===== config.mk =====
export PLATFORM = ihp-sg13g2
export DESIGN_NAME = pipeline_ctrl_flat
export DESIGN_NICKNAME = d
export VERILOG_FILES = /design/src/rtl/pipeline_ctrl_if.sv /design/src/rtl/pipeline_ctrl.sv /design/src/flat_wrapper.sv
export SDC_FILE = /design/constraint.sdc
export NUM_CORES = 1
export LEC_CHECK = 0
export ABC_AREA = 1
export BUFFER_PORTS_ARGS = -buffer_cell sg13g2_buf_4
export CAP_MARGIN = 20
export CORE_MARGIN = 35
export CORE_UTILIZATION = 45
export DETAILED_ROUTE_END_ITERATION = 6
export HOLD_SLACK_MARGIN = 0.08
export PLACE_DENSITY_LB_ADDON = 0.25
export SLEW_MARGIN = 5
export SYNTH_ARGS = -nofsm -noshare
export SYNTH_HDL_FRONTEND = slang
export SYNTH_SLANG_ARGS = --single-unit

===== constraint.sdc =====
create_clock -name clk -period 2 [get_ports clk]
set_input_delay 0.1 -clock clk [delete_from_list [all_inputs] [get_ports clk]]
set_output_delay 0.1 -clock clk [all_outputs]
set_load 0.005 [all_outputs]

===== src/rtl/pipeline_ctrl_if.sv =====
// Hazard-control bundle between the pipeline datapath (master) and pipeline_ctrl (slave).
// Carries register-address hazard inputs and the stall/flush/forwarding decisions.
interface pipeline_ctrl_if;
  logic [4:0]  id_Rs, id_Rt;
  logic        id_UsesRs, id_UsesRt, id_Jump;
  logic [4:0]  ex_Rs, ex_Rt;
  logic        ex_MemRead, ex_MulDiv;
  logic [4:0]  ex_RegWriteAddr;
  logic        ex_activeBranch;
  logic        ex_mem_RegWrite, mem_wb_RegWrite;
  logic [4:0]  ex_mem_RegWriteAddr, mem_wb_RegWriteAddr;

  logic        pc_hold;
  logic [1:0]  if_id_regOption, id_ex_regOption, ex_mem_regOption;
  logic [1:0]  forwardA, forwardB;
  logic        muldiv_start;
  logic [31:0] stall_cycles, flush_count;

  modport master (
    output id_Rs, id_Rt, id_UsesRs, id_UsesRt, id_Jump,
           ex_Rs, ex_Rt, ex_MemRead, ex_MulDiv, ex_RegWriteAddr, ex_activeBranch,
           ex_mem_RegWrite, mem_wb_RegWrite, ex_mem_RegWriteAddr, mem_wb_RegWriteAddr,
    input  pc_hold, if_id_regOption, id_ex_regOption, ex_mem_regOption,
           forwardA, forwardB, muldiv_start, stall_cycles, flush_count
  );

  modport slave (
    input  id_Rs, id_Rt, id_UsesRs, id_UsesRt, id_Jump,
           ex_Rs, ex_Rt, ex_MemRead, ex_MulDiv, ex_RegWriteAddr, ex_activeBranch,
           ex_mem_RegWrite, mem_wb_RegWrite, ex_mem_RegWriteAddr, mem_wb_RegWriteAddr,
    output pc_hold, if_id_regOption, id_ex_regOption, ex_mem_regOption,
           forwardA, forwardB, muldiv_start, stall_cycles, flush_count
  );
endinterface


===== src/rtl/pipeline_ctrl.sv =====
// Five-stage pipeline hazard unit: operand forwarding, load-use stall, branch/jump flush,
// multi-cycle mul/div hold sequencing and saturating stall/flush performance counters.
module pipeline_ctrl #(
  parameter int unsigned MULDIV_LAT = 32  // legal 2..255
) (
  input  logic           clk,
  input  logic           reset,
  pipeline_ctrl_if.slave bus
);

  typedef enum logic [1:0] {RUN = 2'd0, MD_WAIT = 2'd1, MD_DONE = 2'd2} state_t;

  localparam logic [1:0] OPT_UPDATE = 2'b00;
  localparam logic [1:0] OPT_BUBBLE = 2'b01;
  localparam logic [1:0] OPT_HOLD   = 2'b10;
  localparam logic [7:0] CNT_LOAD   = 8'(MULDIV_LAT - 1);

  state_t      state;
  logic [7:0]  cnt;
  logic [31:0] stallCycles, flushCount;

  logic        loadUse, branchFlush;
  logic        pcHold, mdStart;
  logic [1:0]  ifIdOpt, idExOpt, exMemOpt;
  logic [1:0]  fwdA, fwdB;

  function automatic logic [1:0] fwdSel(
    input logic       exmWrite, input logic [4:0] exmAddr,
    input logic       mwWrite,  input logic [4:0] mwAddr,
    input logic [4:0] src
  );
    if (exmWrite && exmAddr != 5'd0 && exmAddr == src) return 2'b10;
    if (mwWrite  && mwAddr  != 5'd0 && mwAddr  == src) return 2'b01;
    return 2'b00;
  endfunction

  always_comb begin
    fwdA = 2'b00;
    fwdB = 2'b00;
    if (!reset) begin
      fwdA = fwdSel(bus.ex_mem_RegWrite, bus.ex_mem_RegWriteAddr,
                    bus.mem_wb_RegWrite, bus.mem_wb_RegWriteAddr, bus.ex_Rs);
      fwdB = fwdSel(bus.ex_mem_RegWrite, bus.ex_mem_RegWriteAddr,
                    bus.mem_wb_RegWrite, bus.mem_wb_RegWriteAddr, bus.ex_Rt);
    end
  end

  assign loadUse = bus.ex_MemRead && (bus.ex_RegWriteAddr != 5'd0) &&
                   ((bus.id_UsesRs && bus.id_Rs == bus.ex_RegWriteAddr) ||
                    (bus.id_UsesRt && bus.id_Rt == bus.ex_RegWriteAddr));

  // Decisions depend on this cycle's EX/ID contents, so they are decoded
  // combinationally from the registered state.
  always_comb begin
    // NOTE: every output gets a default before the case so no path leaves it
    // unassigned; otherwise synthesis infers a latch.
    pcHold      = 1'b0;
    ifIdOpt     = OPT_UPDATE;
    idExOpt     = OPT_UPDATE;
    exMemOpt    = OPT_UPDATE;
    mdStart     = 1'b0;
    branchFlush = 1'b0;
    if (reset) begin
      pcHold   = 1'b1;
      ifIdOpt  = OPT_BUBBLE;
      idExOpt  = OPT_BUBBLE;
      exMemOpt = OPT_BUBBLE;
    end else begin
      unique case (state)
        RUN: begin
          if (bus.ex_activeBranch) begin
            ifIdOpt     = OPT_BUBBLE;
            idExOpt     = OPT_BUBBLE;
            branchFlush = 1'b1;
          end else if (bus.ex_MulDiv) begin
            mdStart  = 1'b1;
            pcHold   = 1'b1;
            ifIdOpt  = OPT_HOLD;
            idExOpt  = OPT_HOLD;
            exMemOpt = OPT_BUBBLE;
          end else if (loadUse) begin
            pcHold  = 1'b1;
            ifIdOpt = OPT_HOLD;
            idExOpt = OPT_BUBBLE;
          end else if (bus.id_Jump) begin
            ifIdOpt = OPT_BUBBLE;
          end
        end
        MD_WAIT: begin
          pcHold   = 1'b1;
          ifIdOpt  = OPT_HOLD;
          idExOpt  = OPT_HOLD;
          exMemOpt = OPT_BUBBLE;
        end
        default: ;  // MD_DONE releases the pipeline for one cycle so the op is not re-issued
      endcase
    end
  end

  always_ff @(posedge clk) begin
    // NOTE: state registers use non-blocking assignments so every flop samples
    // pre-edge values regardless of statement order.
    if (reset) begin
      state       <= RUN;
      cnt         <= 8'd0;
      stallCycles <= 32'd0;
      flushCount  <= 32'd0;
    end else begin
      unique case (state)
        RUN: begin
          if (!bus.ex_activeBranch && bus.ex_MulDiv) begin
            state <= MD_WAIT;
            cnt   <= CNT_LOAD;
          end
        end
        MD_WAIT: begin
          cnt <= cnt - 8'd1;
          if (cnt == 8'd1) state <= MD_DONE;
        end
        default: state <= RUN;
      endcase
      if (pcHold && stallCycles != 32'hFFFF_FFFF) stallCycles <= stallCycles + 32'd1;
      if (branchFlush && flushCount != 32'hFFFF_FFFF) flushCount <= flushCount + 32'd1;
    end
  end

  assign bus.pc_hold          = pcHold;
  assign bus.if_id_regOption  = ifIdOpt;
  assign bus.id_ex_regOption  = idExOpt;
  assign bus.ex_mem_regOption = exMemOpt;
  assign bus.forwardA         = fwdA;
  assign bus.forwardB         = fwdB;
  assign bus.muldiv_start     = mdStart;
  assign bus.stall_cycles     = stallCycles;
  assign bus.flush_count      = flushCount;

endmodule


===== src/flat_wrapper.sv =====
// flat-port wrapper written by rule: the top's interface ports become plain ports
module pipeline_ctrl_flat 
#(
  parameter int unsigned MULDIV_LAT = 32                 
)
  (clk, reset, bus_id_Rs, bus_id_Rt, bus_id_UsesRs, bus_id_UsesRt, bus_id_Jump, bus_ex_Rs, bus_ex_Rt, bus_ex_MemRead, bus_ex_MulDiv, bus_ex_RegWriteAddr, bus_ex_activeBranch, bus_ex_mem_RegWrite, bus_mem_wb_RegWrite, bus_ex_mem_RegWriteAddr, bus_mem_wb_RegWriteAddr, bus_pc_hold, bus_if_id_regOption, bus_id_ex_regOption, bus_ex_mem_regOption, bus_forwardA, bus_forwardB, bus_muldiv_start, bus_stall_cycles, bus_flush_count);
  pipeline_ctrl_if bus_i ();
  input  logic clk;
  input  logic reset;
  input wire logic [$bits(bus_i.id_Rs)-1:0] bus_id_Rs;
  input wire logic [$bits(bus_i.id_Rt)-1:0] bus_id_Rt;
  input wire logic [$bits(bus_i.id_UsesRs)-1:0] bus_id_UsesRs;
  input wire logic [$bits(bus_i.id_UsesRt)-1:0] bus_id_UsesRt;
  input wire logic [$bits(bus_i.id_Jump)-1:0] bus_id_Jump;
  input wire logic [$bits(bus_i.ex_Rs)-1:0] bus_ex_Rs;
  input wire logic [$bits(bus_i.ex_Rt)-1:0] bus_ex_Rt;
  input wire logic [$bits(bus_i.ex_MemRead)-1:0] bus_ex_MemRead;
  input wire logic [$bits(bus_i.ex_MulDiv)-1:0] bus_ex_MulDiv;
  input wire logic [$bits(bus_i.ex_RegWriteAddr)-1:0] bus_ex_RegWriteAddr;
  input wire logic [$bits(bus_i.ex_activeBranch)-1:0] bus_ex_activeBranch;
  input wire logic [$bits(bus_i.ex_mem_RegWrite)-1:0] bus_ex_mem_RegWrite;
  input wire logic [$bits(bus_i.mem_wb_RegWrite)-1:0] bus_mem_wb_RegWrite;
  input wire logic [$bits(bus_i.ex_mem_RegWriteAddr)-1:0] bus_ex_mem_RegWriteAddr;
  input wire logic [$bits(bus_i.mem_wb_RegWriteAddr)-1:0] bus_mem_wb_RegWriteAddr;
  output wire logic [$bits(bus_i.pc_hold)-1:0] bus_pc_hold;
  output wire logic [$bits(bus_i.if_id_regOption)-1:0] bus_if_id_regOption;
  output wire logic [$bits(bus_i.id_ex_regOption)-1:0] bus_id_ex_regOption;
  output wire logic [$bits(bus_i.ex_mem_regOption)-1:0] bus_ex_mem_regOption;
  output wire logic [$bits(bus_i.forwardA)-1:0] bus_forwardA;
  output wire logic [$bits(bus_i.forwardB)-1:0] bus_forwardB;
  output wire logic [$bits(bus_i.muldiv_start)-1:0] bus_muldiv_start;
  output wire logic [$bits(bus_i.stall_cycles)-1:0] bus_stall_cycles;
  output wire logic [$bits(bus_i.flush_count)-1:0] bus_flush_count;
  assign bus_i.id_Rs = bus_id_Rs;
  assign bus_i.id_Rt = bus_id_Rt;
  assign bus_i.id_UsesRs = bus_id_UsesRs;
  assign bus_i.id_UsesRt = bus_id_UsesRt;
  assign bus_i.id_Jump = bus_id_Jump;
  assign bus_i.ex_Rs = bus_ex_Rs;
  assign bus_i.ex_Rt = bus_ex_Rt;
  assign bus_i.ex_MemRead = bus_ex_MemRead;
  assign bus_i.ex_MulDiv = bus_ex_MulDiv;
  assign bus_i.ex_RegWriteAddr = bus_ex_RegWriteAddr;
  assign bus_i.ex_activeBranch = bus_ex_activeBranch;
  assign bus_i.ex_mem_RegWrite = bus_ex_mem_RegWrite;
  assign bus_i.mem_wb_RegWrite = bus_mem_wb_RegWrite;
  assign bus_i.ex_mem_RegWriteAddr = bus_ex_mem_RegWriteAddr;
  assign bus_i.mem_wb_RegWriteAddr = bus_mem_wb_RegWriteAddr;
  assign bus_pc_hold = bus_i.pc_hold;
  assign bus_if_id_regOption = bus_i.if_id_regOption;
  assign bus_id_ex_regOption = bus_i.id_ex_regOption;
  assign bus_ex_mem_regOption = bus_i.ex_mem_regOption;
  assign bus_forwardA = bus_i.forwardA;
  assign bus_forwardB = bus_i.forwardB;
  assign bus_muldiv_start = bus_i.muldiv_start;
  assign bus_stall_cycles = bus_i.stall_cycles;
  assign bus_flush_count = bus_i.flush_count;
  pipeline_ctrl #(.MULDIV_LAT(MULDIV_LAT)) u_core (.clk(clk), .reset(reset), .bus(bus_i));
endmodule

# After elaboration in Yosys (flattened, before gate mapping)
# Cells that the tools add are included.
# totals
ff_bits	74
latchBits	0
mem_bits_rw	0
rom_bits	0
in_bits	45
out_inout_bits	76
wordCells	93
n_memories	0
# classes
add_sub_neg	3
mul	0
n_div	0
magnitude_cmp	0
n_eq_ne	12
n_shift	0
mux	52
n_bitwise	0
n_reduce_logical	22
# ops
op	n
$add A32 B1 Y32 const B	2
$ne A32 B32 Y1 const B	2
$mux W2	21
$eq A5 B5 Y1	6
$mux W1	24
$pmux W2 S2	4
$pmux W8 S2	1
$reduce_bool A5 Y1	3
$logic_and A1 B1 Y1	13
$eq A8 B1 Y1 const B	1
$mux W8	1
$sub A8 B1 Y8 const B	1
$ne A2 B1 Y1 const B	2
$reduce_and A2 Y1	2
$eq A2 B1 Y1 const B	1
$logic_not A2 Y1	1
$pmux W1 S2	1
$reduce_bool A2 Y1	1
$logic_not A1 Y1	1
$logic_or A1 B1 Y1	1

# Longest topological paths before layout
# Gate-level depths: netlist of the first run.
# logic_depth
depth_word	10
ltp_mapped	15
mapped_depth_nobuf	15

# Worst setup path after synthesis of the first run
# OpenSTA, ideal clock, no wires.
# synth_path
path_type	register -> register
startpoint	reg u_core.stallCycles[0] (netlist: u_core.bus.stall_cycles[0])
endpoint	reg u_core.stallCycles[1] (netlist: u_core.bus.stall_cycles[1])
t_arrival_ns	1.528
required_ns	1.881
slack_ns	0.354
stages_incl_launch_ff	13
synth_period_minus_slack_ns	1.646
path_cell_list	dfrbpq_1 > nand2_2 > nor2b_2 > nand4_1 > nor3_2 > nand4_1 > nor3_2 > nand4_1 > nand2_2 > buf_8 > nor2b_1 > nor2_1 > nor2_1
# synth_via
elab_chain_len	2
word_cells_on_any_way	3
# synth_rtl
item	line	text
start: declaration	pipeline_ctrl.sv:20	logic [31:0] stallCycles, flushCount;
start signal: assignment	pipeline_ctrl.sv:122	if (pcHold && stallCycles != 32'hFFFF_FFFF) stallCycles <= stallCycles + 32'd1;
branches (longest 2 deep; another with $add A32 B1 Y32)	--	
# Parallel ways; which one is timed is not known.
# A chain may end at the register's enable or synchronous reset.

# Final worst setup path of the first run
# layout_path
startpoint	reg u_core.stallCycles[0] (netlist: u_core.bus.stall_cycles[0])
endpoint	reg u_core.stallCycles[19] (netlist: u_core.bus.stall_cycles[19])
# The elaborated chain is that of the path after synthesis.

==> results.py, run 1 <==
metrics = {
    "sta": {
        "slew_violations": 0,
        "slew_headroom": 0.881,
        "fmax_ghz": 0.529,
        "rsz0062_at_grt": "true",
        "fin_skew_ns": 0.00549,
        "hold_ws_ns": 0.100,
        "tightest_slew_ns": 0.298,
        "drv_fanout": 1,
        "setup_viol": 0,
        "finalCritPeriodShare": 0.945,
        "min_period_ns": 1.89,
        "finalHoldViolations": 0,
    },
    "yosys": {
        "ys_types": 30,
        "syn_avg_cell_area_um2": 13.9,
        "syn-cell-area_um2": 7780,
        "synth_cells": 560,
        "ys_seq_area_frac": 0.466,
        "ys_warn_count": 1,
        "ys_ff_latch": 74,
        "synth_ff_type": "dfrbpq_1",
    },
    "clock_network": {
        "cts_root_buf": "buf_4",
        "htreeDepth": 4,
        "cts_tree": "built",
        "cts_buffer_depth": 2,
        "cts_inserted_buffers": 17,
        "clkTransAtPathRegs_ns": 0.03,
        "clock_latency_ns": 0.33,
        "clock_sinks": 74,
    },
    "cells_and_area": {
        "layout-drive-gt1-share": 0.204,
        "design_area_um2": 10600,
        "area_growth_pct": 36.4,
        "layout_common_cells": "buf_4, nor2_1, nand2_1",
        "n_antenna_cell": 0,
        "fin_util": 0.630,
        "final_common_cell": "buf_4",
        "fillers": 894,
        "fin_nets": 837,
    },
    "global_route": {
        "grt_antenna_before_repair": 0,
        "grt_overflow": 0,
        "grt_max_degree": 17,
        "grt_pass1_wl_um": 27200,
        "grt_pass1_vias": 4026,
        "grt_usage": 0.0599,
    },
    "power": {
        "power.density_nw_per_um2": 314,
        "switching_share": 0.168,
        "power.internal_w": 0.00277,
        "pwr-share-comb": 0.081,
        "power.switching_w": 0.000558,
        "seq_power_share": 0.616,
        "peakVddDrop_v": 0.00457,
        "clkPwrFrac": 0.304,
        "p_leak_nw": 453,
    },
    "detailed_routing": {
        "drt-initial-drc-count": 118,
        "wirelength_um": 18200,
        "dr.pass1.iters": 4,
        "avgRoutedWirePerCell_um": 22.8,
        "vias": 4113,
        "route.antenna.remaining_nets": 0,
        "vias_per_cell": 5.17,
        "drc": 0,
    },
    "worst_hold_path": {
        "hp-start": "bus_ex_activeBranch",
        "hold_depth": 5,
        "hold_path_class": "in -> reg",
        "holdPathEnd": "u_core.bus.flush_count[31]$_SDFFE_PP0P_",
    },
    "die": {
        "die_h_um": 201,
        "die_x_um": 201,
        "core_um2": 16800,
        "die_area_um2": 40600,
        "io_pins": 121,
        "start_util": 0.462,
        "rows": 34,
        "taps": 0,
    },
    "critical_path": {
        "crit_fanout": 7,
        "r2r-end": "u_core.bus.stall_cycles[19]$_SDFFE_PP0P_",
        "cp.arrival_ns": 2.10,
        "required_ns": 2.21,
        "ff2ff_setup_slack_ns": 0.11,
        "startpoint_type": "flip-flop",
        "r2r_start": "u_core.bus.stall_cycles[0]$_SDFFE_PP0P_",
        "criticalPathCategory": "reg -> reg",
        "reg2regPathDepth": 13,
        "end_kind": "flip-flop",
    },
    "placed_design": {
        "post-dp-hpwl_um": 15200,
        "io_buffers": 119,
        "place_congestion": 0.549,
        "post_dp_cell_area_um2": 10000,
    },
    "flow_run": {
        "maxCapViolCount": 0,
    },
    "outcome": {
        "violations": "max-fanout violations",
        "outcome": "complete, but fails checks",
    },
}
-- logic make-up (layout without fill, tap and decap cells) --
logic type / after synthesis / after routing / synth area share
buffers and inverters: 84 / 247 / 0.0695
XOR/XNOR: 30 / 30 / 0.0560
other: 2 / 75 / 0.00187
AND/OR/NAND/NOR: 303 / 303 / 0.325
flip-flops: 74 / 74 / 0.466
AO/OA/AOI/OAI: 67 / 67 / 0.0812
-- metrics by stage --
stage          setup WS (ns)  setup TNS, ns  power, W  cells
5_1_grt              -0.0631         -0.583   0.00345    796
4_1_cts               0.0262              0   0.00336    784
2_1_floorplan          0.354              0   0.00222    633
3_3_place_gp           0.133              0   0.00232    759
3_5_place_dp          0.0164              0   0.00233    759
6_report               0.110              0   0.00333    796
-- state kept, by name, summed over array words and instances (netlist names) --
| name | count |
|---|---|
| u_core.bus.flush_count | 32 |
| u_core.bus.stall_cycles | 32 |
| u_core.cnt | 8 |
| u_core.state | 2 |
-- how the worst max path moves through the flow --
stage / start / endpoint / slack, ns / depth (start not counted)
floorplan: u_core.bus.stall_cycles[0]$_SDFFE_PP0P_ / u_core.bus.stall_cycles[1]$_SDFFE_PP0P_ / 0.35 / 12
global placement: u_core.bus.stall_cycles[0]$_SDFFE_PP0P_ / u_core.bus.stall_cycles[18]$_SDFFE_PP0P_ / 0.13 / 12
detailed placement: u_core.bus.stall_cycles[0]$_SDFFE_PP0P_ / u_core.bus.stall_cycles[12]$_SDFFE_PP0P_ / 0.02 / 11
CTS: u_core.bus.stall_cycles[0]$_SDFFE_PP0P_ / u_core.bus.stall_cycles[18]$_SDFFE_PP0P_ / 0.03 / 13
global route: u_core.bus.stall_cycles[0]$_SDFFE_PP0P_ / u_core.bus.stall_cycles[28]$_SDFFE_PP0P_ / -0.06 / 14
finish: u_core.bus.stall_cycles[0]$_SDFFE_PP0P_ / u_core.bus.stall_cycles[19]$_SDFFE_PP0P_ / 0.11 / 13
-- cell usage after synthesis, types with 3 or more instances --
library cell,n,area share
a21oi_1,36,0.042
and2_1,6,0.0070
buf_1,11,0.010
buf_8,3,0.0091
dfrbpq_1,74,0.47
inv_1,68,0.048
nand2_1,80,0.075
nand2_2,3,0.0042
nand2b_1,5,0.0058
nand3_1,20,0.023
nand4_1,19,0.027
nor2_1,95,0.089
nor2b_1,23,0.027
nor3_1,37,0.043
nor3_2,4,0.0084
nor4_1,6,0.0084
o21ai_1,26,0.030
xnor2_1,13,0.024
xor2_1,17,0.032
-- layout make-up --
type                       instances  area [um^2]  area share
clock buffer                      17          392      0.0369
clock inverter                     6         32.7     0.00308
inverter                          69          381      0.0359
multi-input combinational        400         3620       0.341
sequential                        74         3630       0.342
tie                               75          544      0.0513
timing repair buffer             155         2010       0.189
-- metal layers --
layer	vias to the layer above	track usage	routed length (um)
Metal1	2268	-	-
Metal2	1776	0.148	9700
Metal3	69	0.0964	7920
Metal4	0	0.000329	541
Metal5	-	0	0
-- power groups by stage --
stage               clock network [W]  logic, W  registers, W
finish                        0.00101  0.000268       0.00205
global route                  0.00110  0.000301       0.00205
CTS                           0.00105  0.000264       0.00205
detailed placement                  0  0.000262       0.00207
global placement                    0  0.000255       0.00207
floorplan                           0  0.000152       0.00207
-- what timing repair did --
action,4_1_cts,5_1_grt
resized for setup,0,13
endpoints found under the setup margin,2,27
pin swaps,1,6
setup buffers,1,13
hold buffers,1,0
hold endpoints to repair,2,0
-- critical path: stages, from the launching register on --
cell and delay, ns:
dfrbpq_2 0.21, nand2_2 0.07, nor2b_2 0.10, nand4_1 0.20, nor3_2 0.14, nand4_1 0.12
buf_2 0.12, nor3_2 0.12, nand4_1 0.20, buf_2 0.14, buf_2 0.11, nand3_1 0.09
buf_1 0.09, a21oi_1 0.06
No activity file was read; power rests on OpenSTA's default activity.
==> run 2, diff against run 1 <==
--- a/constraint.sdc
+++ b/constraint.sdc
@@ -3,2 +3,2 @@
 set_output_delay 0.1 -clock clk [all_outputs]
-set_load 0.005 [all_outputs]
+set_load 0.02 [all_outputs]
==> results.py, run 2 (synthesis results as in run 1) <==
metrics = {
    "outcome": {
        "outcome": "complete, but fails checks",
        "violations": "max-fanout violations",
    },
    "critical_path": {
        "cp.arrival_ns": 2.08,
        "crit_fanout": 7,
        "startpoint_type": "flip-flop",
        "required_ns": 2.21,
        "end_kind": "flip-flop",
        "criticalPathCategory": "reg -> reg",
    },
    "die": {
        "die_x_um": 201,
        "taps": 0,
        "core_um2": 16800,
        "rows": 34,
        "io_pins": 121,
        "die_area_um2": 40600,
        "start_util": 0.462,
        "die_h_um": 201,
    },
    "sta": {
        "tightest_slew_ns": 0.284,
        "setup_ws_ns": 0.129,
        "fmax_ghz": 0.534,
        "drv_fanout": 1,
        "fin_skew_ns": 0.00553,
        "min_period_ns": 1.87,
        "slew_headroom": 0.887,
        "hold_ws_ns": 0.114,
        "finalCritPeriodShare": 0.936,
        "slew_violations": 0,
        "setup_viol": 0,
        "finalHoldViolations": 0,
    },
    "clock_network": {
        "clkTransAtPathRegs_ns": 0.03,
        "cts_tree": "built",
        "clock_latency_ns": 0.33,
        "cts_buffer_depth": 2,
        "htreeDepth": 4,
        "clock_sinks": 74,
        "cts_inserted_buffers": 17,
        "cts_root_buf": "buf_4",
    },
    "detailed_routing": {
        "wirelength_um": 18000,
        "vias": 4085,
        "route.antenna.remaining_nets": 0,
        "avgRoutedWirePerCell_um": 22.6,
        "dr.pass1.iters": 4,
        "drt-initial-drc-count": 206,
        "vias_per_cell": 5.13,
        "drc": 0,
    },
    "placed_design": {
        "place_congestion": 0.551,
        "dp.cells": 760,
        "post-dp-hpwl_um": 15200,
        "io_buffers": 119,
        "post-place-ws_ns": 0.0652,
        "post_dp_cell_area_um2": 10000,
    },
    "cells_and_area": {
        "design_area_um2": 10600,
        "fin_nets": 838,
        "layout_common_cells": "buf_4, nor2_1, nand2_1",
        "finalNonFillerCells": 797,
        "layout-drive-gt1-share": 0.198,
        "n_antenna_cell": 0,
        "area_growth_pct": 36.3,
        "final_common_cell": "buf_4",
    },
    "global_route": {
        "grt_pass1_wl_um": 27100,
        "grt_pass1_vias": 4121,
        "grt_overflow": 0,
        "grt_antenna_before_repair": 0,
        "grt_max_degree": 17,
        "grt_usage": 0.0594,
    },
    "flow_run": {
        "maxCapViolCount": 0,
    },
    "worst_hold_path": {
        "hold_path_class": "in -> reg",
    },
    "power": {
        "power.density_nw_per_um2": 315,
        "peakVddDrop_v": 0.00412,
        "p_leak_nw": 453,
    },
}
[run 2: changes by cell type in the layout (fill, tap and decap cells not counted)]
cell      before  now
nand2_2        6    4
buf_1         29   30
nand2_1       77   79
dfrbpq_2       2    1
nor3_2         5    4
dfrbpq_1      72   73
nor3_1        36   37
[run 2: final timing paths]
check	startpoint	end	slack, ns	depth (start not counted)
max	u_core.bus.stall_cycles[1]$_SDFFE_PP0P_	u_core.bus.stall_cycles[19]$_SDFFE_PP0P_	0.13	13
min	bus_ex_activeBranch	u_core.bus.flush_count[31]$_SDFFE_PP0P_	0.11	5
max reg2reg	u_core.bus.stall_cycles[1]$_SDFFE_PP0P_	u_core.bus.stall_cycles[19]$_SDFFE_PP0P_	0.13	13
min reg2reg	u_core.bus.stall_cycles[4]$_SDFFE_PP0P_	u_core.bus.stall_cycles[4]$_SDFFE_PP0P_	0.30	2
[run 2: stage by stage]
step | setup TNS (ns) | utilization | power (W)
finish | 0 | 0.629 | 0.00333
global route | -0.101 | 0.629 | 0.00346
CTS | 0 | 0.622 | 0.00337
detailed placement | 0 | 0.596 | 0.00234
global placement | 0 | 0.596 | 0.00233
floorplan | 0 | - | 0.00223
[run 2: worst max-delay path, stage by stage (launching register included)]
cell      delay, ns
dfrbpq_1       0.21
nand2_2        0.08
nor2b_2        0.08
nand4_1        0.17
nor3_2         0.16
nand4_1        0.14
buf_2          0.12
nor3_2         0.12
nand4_1        0.18
buf_2          0.13
buf_2          0.11
nand3_1        0.09
buf_1          0.10
a21oi_1        0.06
[run 2: metal layers]
metal / wire length [um] / GRT usage / vias to the layer above
Metal5: 0 / 0 / -
Metal4: 510 / 0.00373 / 0
Metal3: 7680 / 0.0932 / 69
Metal2: 9820 / 0.147 / 1743
Metal1: - / - / 2273
[run 2: area by class of cell]
class	instances	area, um^2
Tie cell	75	544
Clock buffer	17	392
Sequential cell	74	3630
Inverter	69	381
Timing Repair Buffer	156	2020
Multi-Input combinational cell	400	3610
Fill cell	894	6240
Clock inverter	6	32.7
[run 2: repair_timing]
action                                  CTS  global route
resized for setup                         0             9
hold endpoints to repair                  4             0
endpoints found under the setup margin    0            29
setup buffers                             0            13
hold buffers                              1             0
[run 2: power breakdown]
part	switching (W)	total [W]	internal, W
Clock	0.000394	0.00101	0.000611
Sequential	0.0000134	0.00205	0.00204
Combinational	0.000159	0.000280	0.000121
==> run 3, diff against run 2 <==
Settings changed: CTS_BUF_LIST set to sg13g2_buf_8, CTS_CLUSTER_SIZE set to 7, SETUP_SLACK_MARGIN set to 0.05.
==> results.py, run 3 (synthesis results as in run 1) <==
metrics = {
    "sta": {
        "fin_setup_tns_ns": 0,
        "finalHoldViolations": 0,
        "drv_fanout": 1,
        "slew_violations": 0,
        "tightest_slew_ns": 0.284,
        "setup_viol": 0,
        "fmax_ghz": 0.559,
        "finalCritPeriodShare": 0.895,
        "fin_skew_ns": 0.00585,
        "min_period_ns": 1.79,
        "rsz0062_at_grt": "false",
        "setup_ws_ns": 0.211,
        "slew_headroom": 0.887,
    },
    "critical_path": {
        "r2r_start": "u_core.bus.stall_cycles[0]$_SDFFE_PP0P_",
        "end_kind": "flip-flop",
        "ff2ff_setup_slack_ns": 0.21,
        "r2r-end": "u_core.bus.stall_cycles[5]$_SDFFE_PP0P_",
        "required_ns": 2.10,
        "startpoint_type": "flip-flop",
        "crit_fanout": 8,
        "reg2regPathDepth": 12,
        "cp.arrival_ns": 1.89,
        "criticalPathCategory": "reg -> reg",
    },
    "placed_design": {
        "post-place-ws_ns": 0.0652,
        "post-dp-hpwl_um": 15200,
        "io_buffers": 119,
        "place_congestion": 0.551,
    },
    "clock_network": {
        "cts_buffer_depth": 2,
        "clkTransAtPathRegs_ns": 0.03,
        "clock_sinks": 74,
        "hold_buffers": 0,
        "cts_tree": "built",
        "cts_inserted_buffers": 17,
        "clock_latency_ns": 0.22,
        "cts_root_buf": "buf_8",
        "htreeDepth": 4,
    },
    "die": {
        "die_h_um": 201,
        "rows": 34,
        "start_util": 0.462,
        "die_area_um2": 40600,
        "die_x_um": 201,
        "io_pins": 121,
        "taps": 0,
        "core_um2": 16800,
    },
    "worst_hold_path": {
        "hold_depth": 4,
        "hold_path_class": "in -> reg",
        "holdPathEnd": "u_core.bus.flush_count[19]$_SDFFE_PP0P_",
        "hp-start": "reset",
    },
    "cells_and_area": {
        "fin_nets": 838,
        "area_growth_pct": 36.5,
        "layout_common_cells": "buf_4, nor2_1, nand2_1",
        "fillers": 892,
        "final_common_cell": "buf_4",
        "layout-drive-gt1-share": 0.202,
        "n_antenna_cell": 0,
    },
    "detailed_routing": {
        "drt-initial-drc-count": 209,
        "vias_per_cell": 5.13,
        "wirelength_um": 18000,
        "drc": 0,
        "route.antenna.remaining_nets": 0,
        "avgRoutedWirePerCell_um": 22.6,
        "vias": 4089,
        "dr.pass1.iters": 4,
    },
    "power": {
        "power.density_nw_per_um2": 316,
        "p_leak_nw": 453,
        "peakVddDrop_v": 0.00433,
    },
    "global_route": {
        "grt_pass1_wl_um": 27100,
        "grt_overflow": 0,
        "grt_max_degree": 17,
        "grt_antenna_before_repair": 0,
        "grt_usage": 0.0593,
        "grt_pass1_vias": 4121,
    },
    "flow_run": {
        "maxCapViolCount": 0,
    },
    "outcome": {
        "outcome": "complete, but fails checks",
        "violations": "max-fanout violations",
    },
}
## run 3: layout make-up
| cell class | count | area (um^2) | area share |
|---|---|---|---|
| clock buffers | 17 | 401 | 0.0378 |
| multi-input cells | 400 | 3610 | 0.340 |
| tie cells | 75 | 544 | 0.0513 |
| repair buffers | 156 | 2010 | 0.190 |
| flip-flops and latches | 74 | 3630 | 0.342 |
| inverters | 69 | 381 | 0.0359 |
| clock inverters | 6 | 32.7 | 0.00308 |
## run 3: worst max-delay path by stage
stage / from / to / slack, ns / cells after the start
2_1_floorplan: u_core.bus.stall_cycles[0]$_SDFFE_PP0P_ / u_core.bus.stall_cycles[1]$_SDFFE_PP0P_ / 0.29 / 12
3_3_place_gp: u_core.bus.stall_cycles[0]$_SDFFE_PP0P_ / u_core.bus.stall_cycles[18]$_SDFFE_PP0P_ / 0.17 / 12
3_5_place_dp: u_core.bus.stall_cycles[0]$_SDFFE_PP0P_ / u_core.bus.stall_cycles[18]$_SDFFE_PP0P_ / 0.07 / 12
4_1_cts: u_core.bus.stall_cycles[0]$_SDFFE_PP0P_ / u_core.bus.stall_cycles[18]$_SDFFE_PP0P_ / 0.06 / 13
5_1_grt: u_core.bus.stall_cycles[0]$_SDFFE_PP0P_ / u_core.bus.stall_cycles[18]$_SDFFE_PP0P_ / 0.05 / 13
6_report: u_core.bus.stall_cycles[0]$_SDFFE_PP0P_ / u_core.bus.stall_cycles[5]$_SDFFE_PP0P_ / 0.21 / 12
## run 3: critical path: stages (launching register included)
cell	delay (ns)
dfrbpq_2	0.21
nand2_2	0.07
nor2b_2	0.08
nand4_1	0.18
nor3_2	0.15
nand4_1	0.10
buf_2	0.11
nor3_2	0.12
nand4_1	0.18
nand2_2	0.13
buf_2	0.16
o21ai_1	0.09
nor2_1	0.08
## run 3: metal layers
| metal | vias up | global-route usage | wire length, um |
|---|---|---|---|
| Metal1 | 2271 | - | - |
| Metal2 | 1749 | 0.146 | 9760 |
| Metal4 | 0 | 0.00373 | 530 |
| Metal5 | - | 0 | 0 |
| Metal3 | 69 | 0.0932 | 7730 |
## run 3: repair_timing
item	CTS	global route
endpoints found under the setup margin	1	30
pin swaps	1	6
resized for setup	0	13
setup buffers	1	13
## run 3: through the flow
stage	hold slack [ns]	util	std cells	total power [W]	instance area (um^2)
5_1_grt	0.156	0.630	797	0.00347	10600
6_report	0.157	0.630	797	0.00335	10600
2_1_floorplan	0.263	-	633	0.00223	8310
3_3_place_gp	0.286	0.596	760	0.00233	10000
4_1_cts	0.156	0.622	784	0.00338	10500
3_5_place_dp	0.295	0.596	760	0.00234	10000
## run 3: where the power goes
| part | total (W) | switching, W | internal, W |
|---|---|---|---|
| Clock | 0.00102 | 0.000395 | 0.000626 |
| Combinational | 0.000279 | 0.000159 | 0.000120 |
| Sequential | 0.00205 | 0.0000134 | 0.00204 |
| Total | 0.00335 | 0.000568 | 0.00279 |
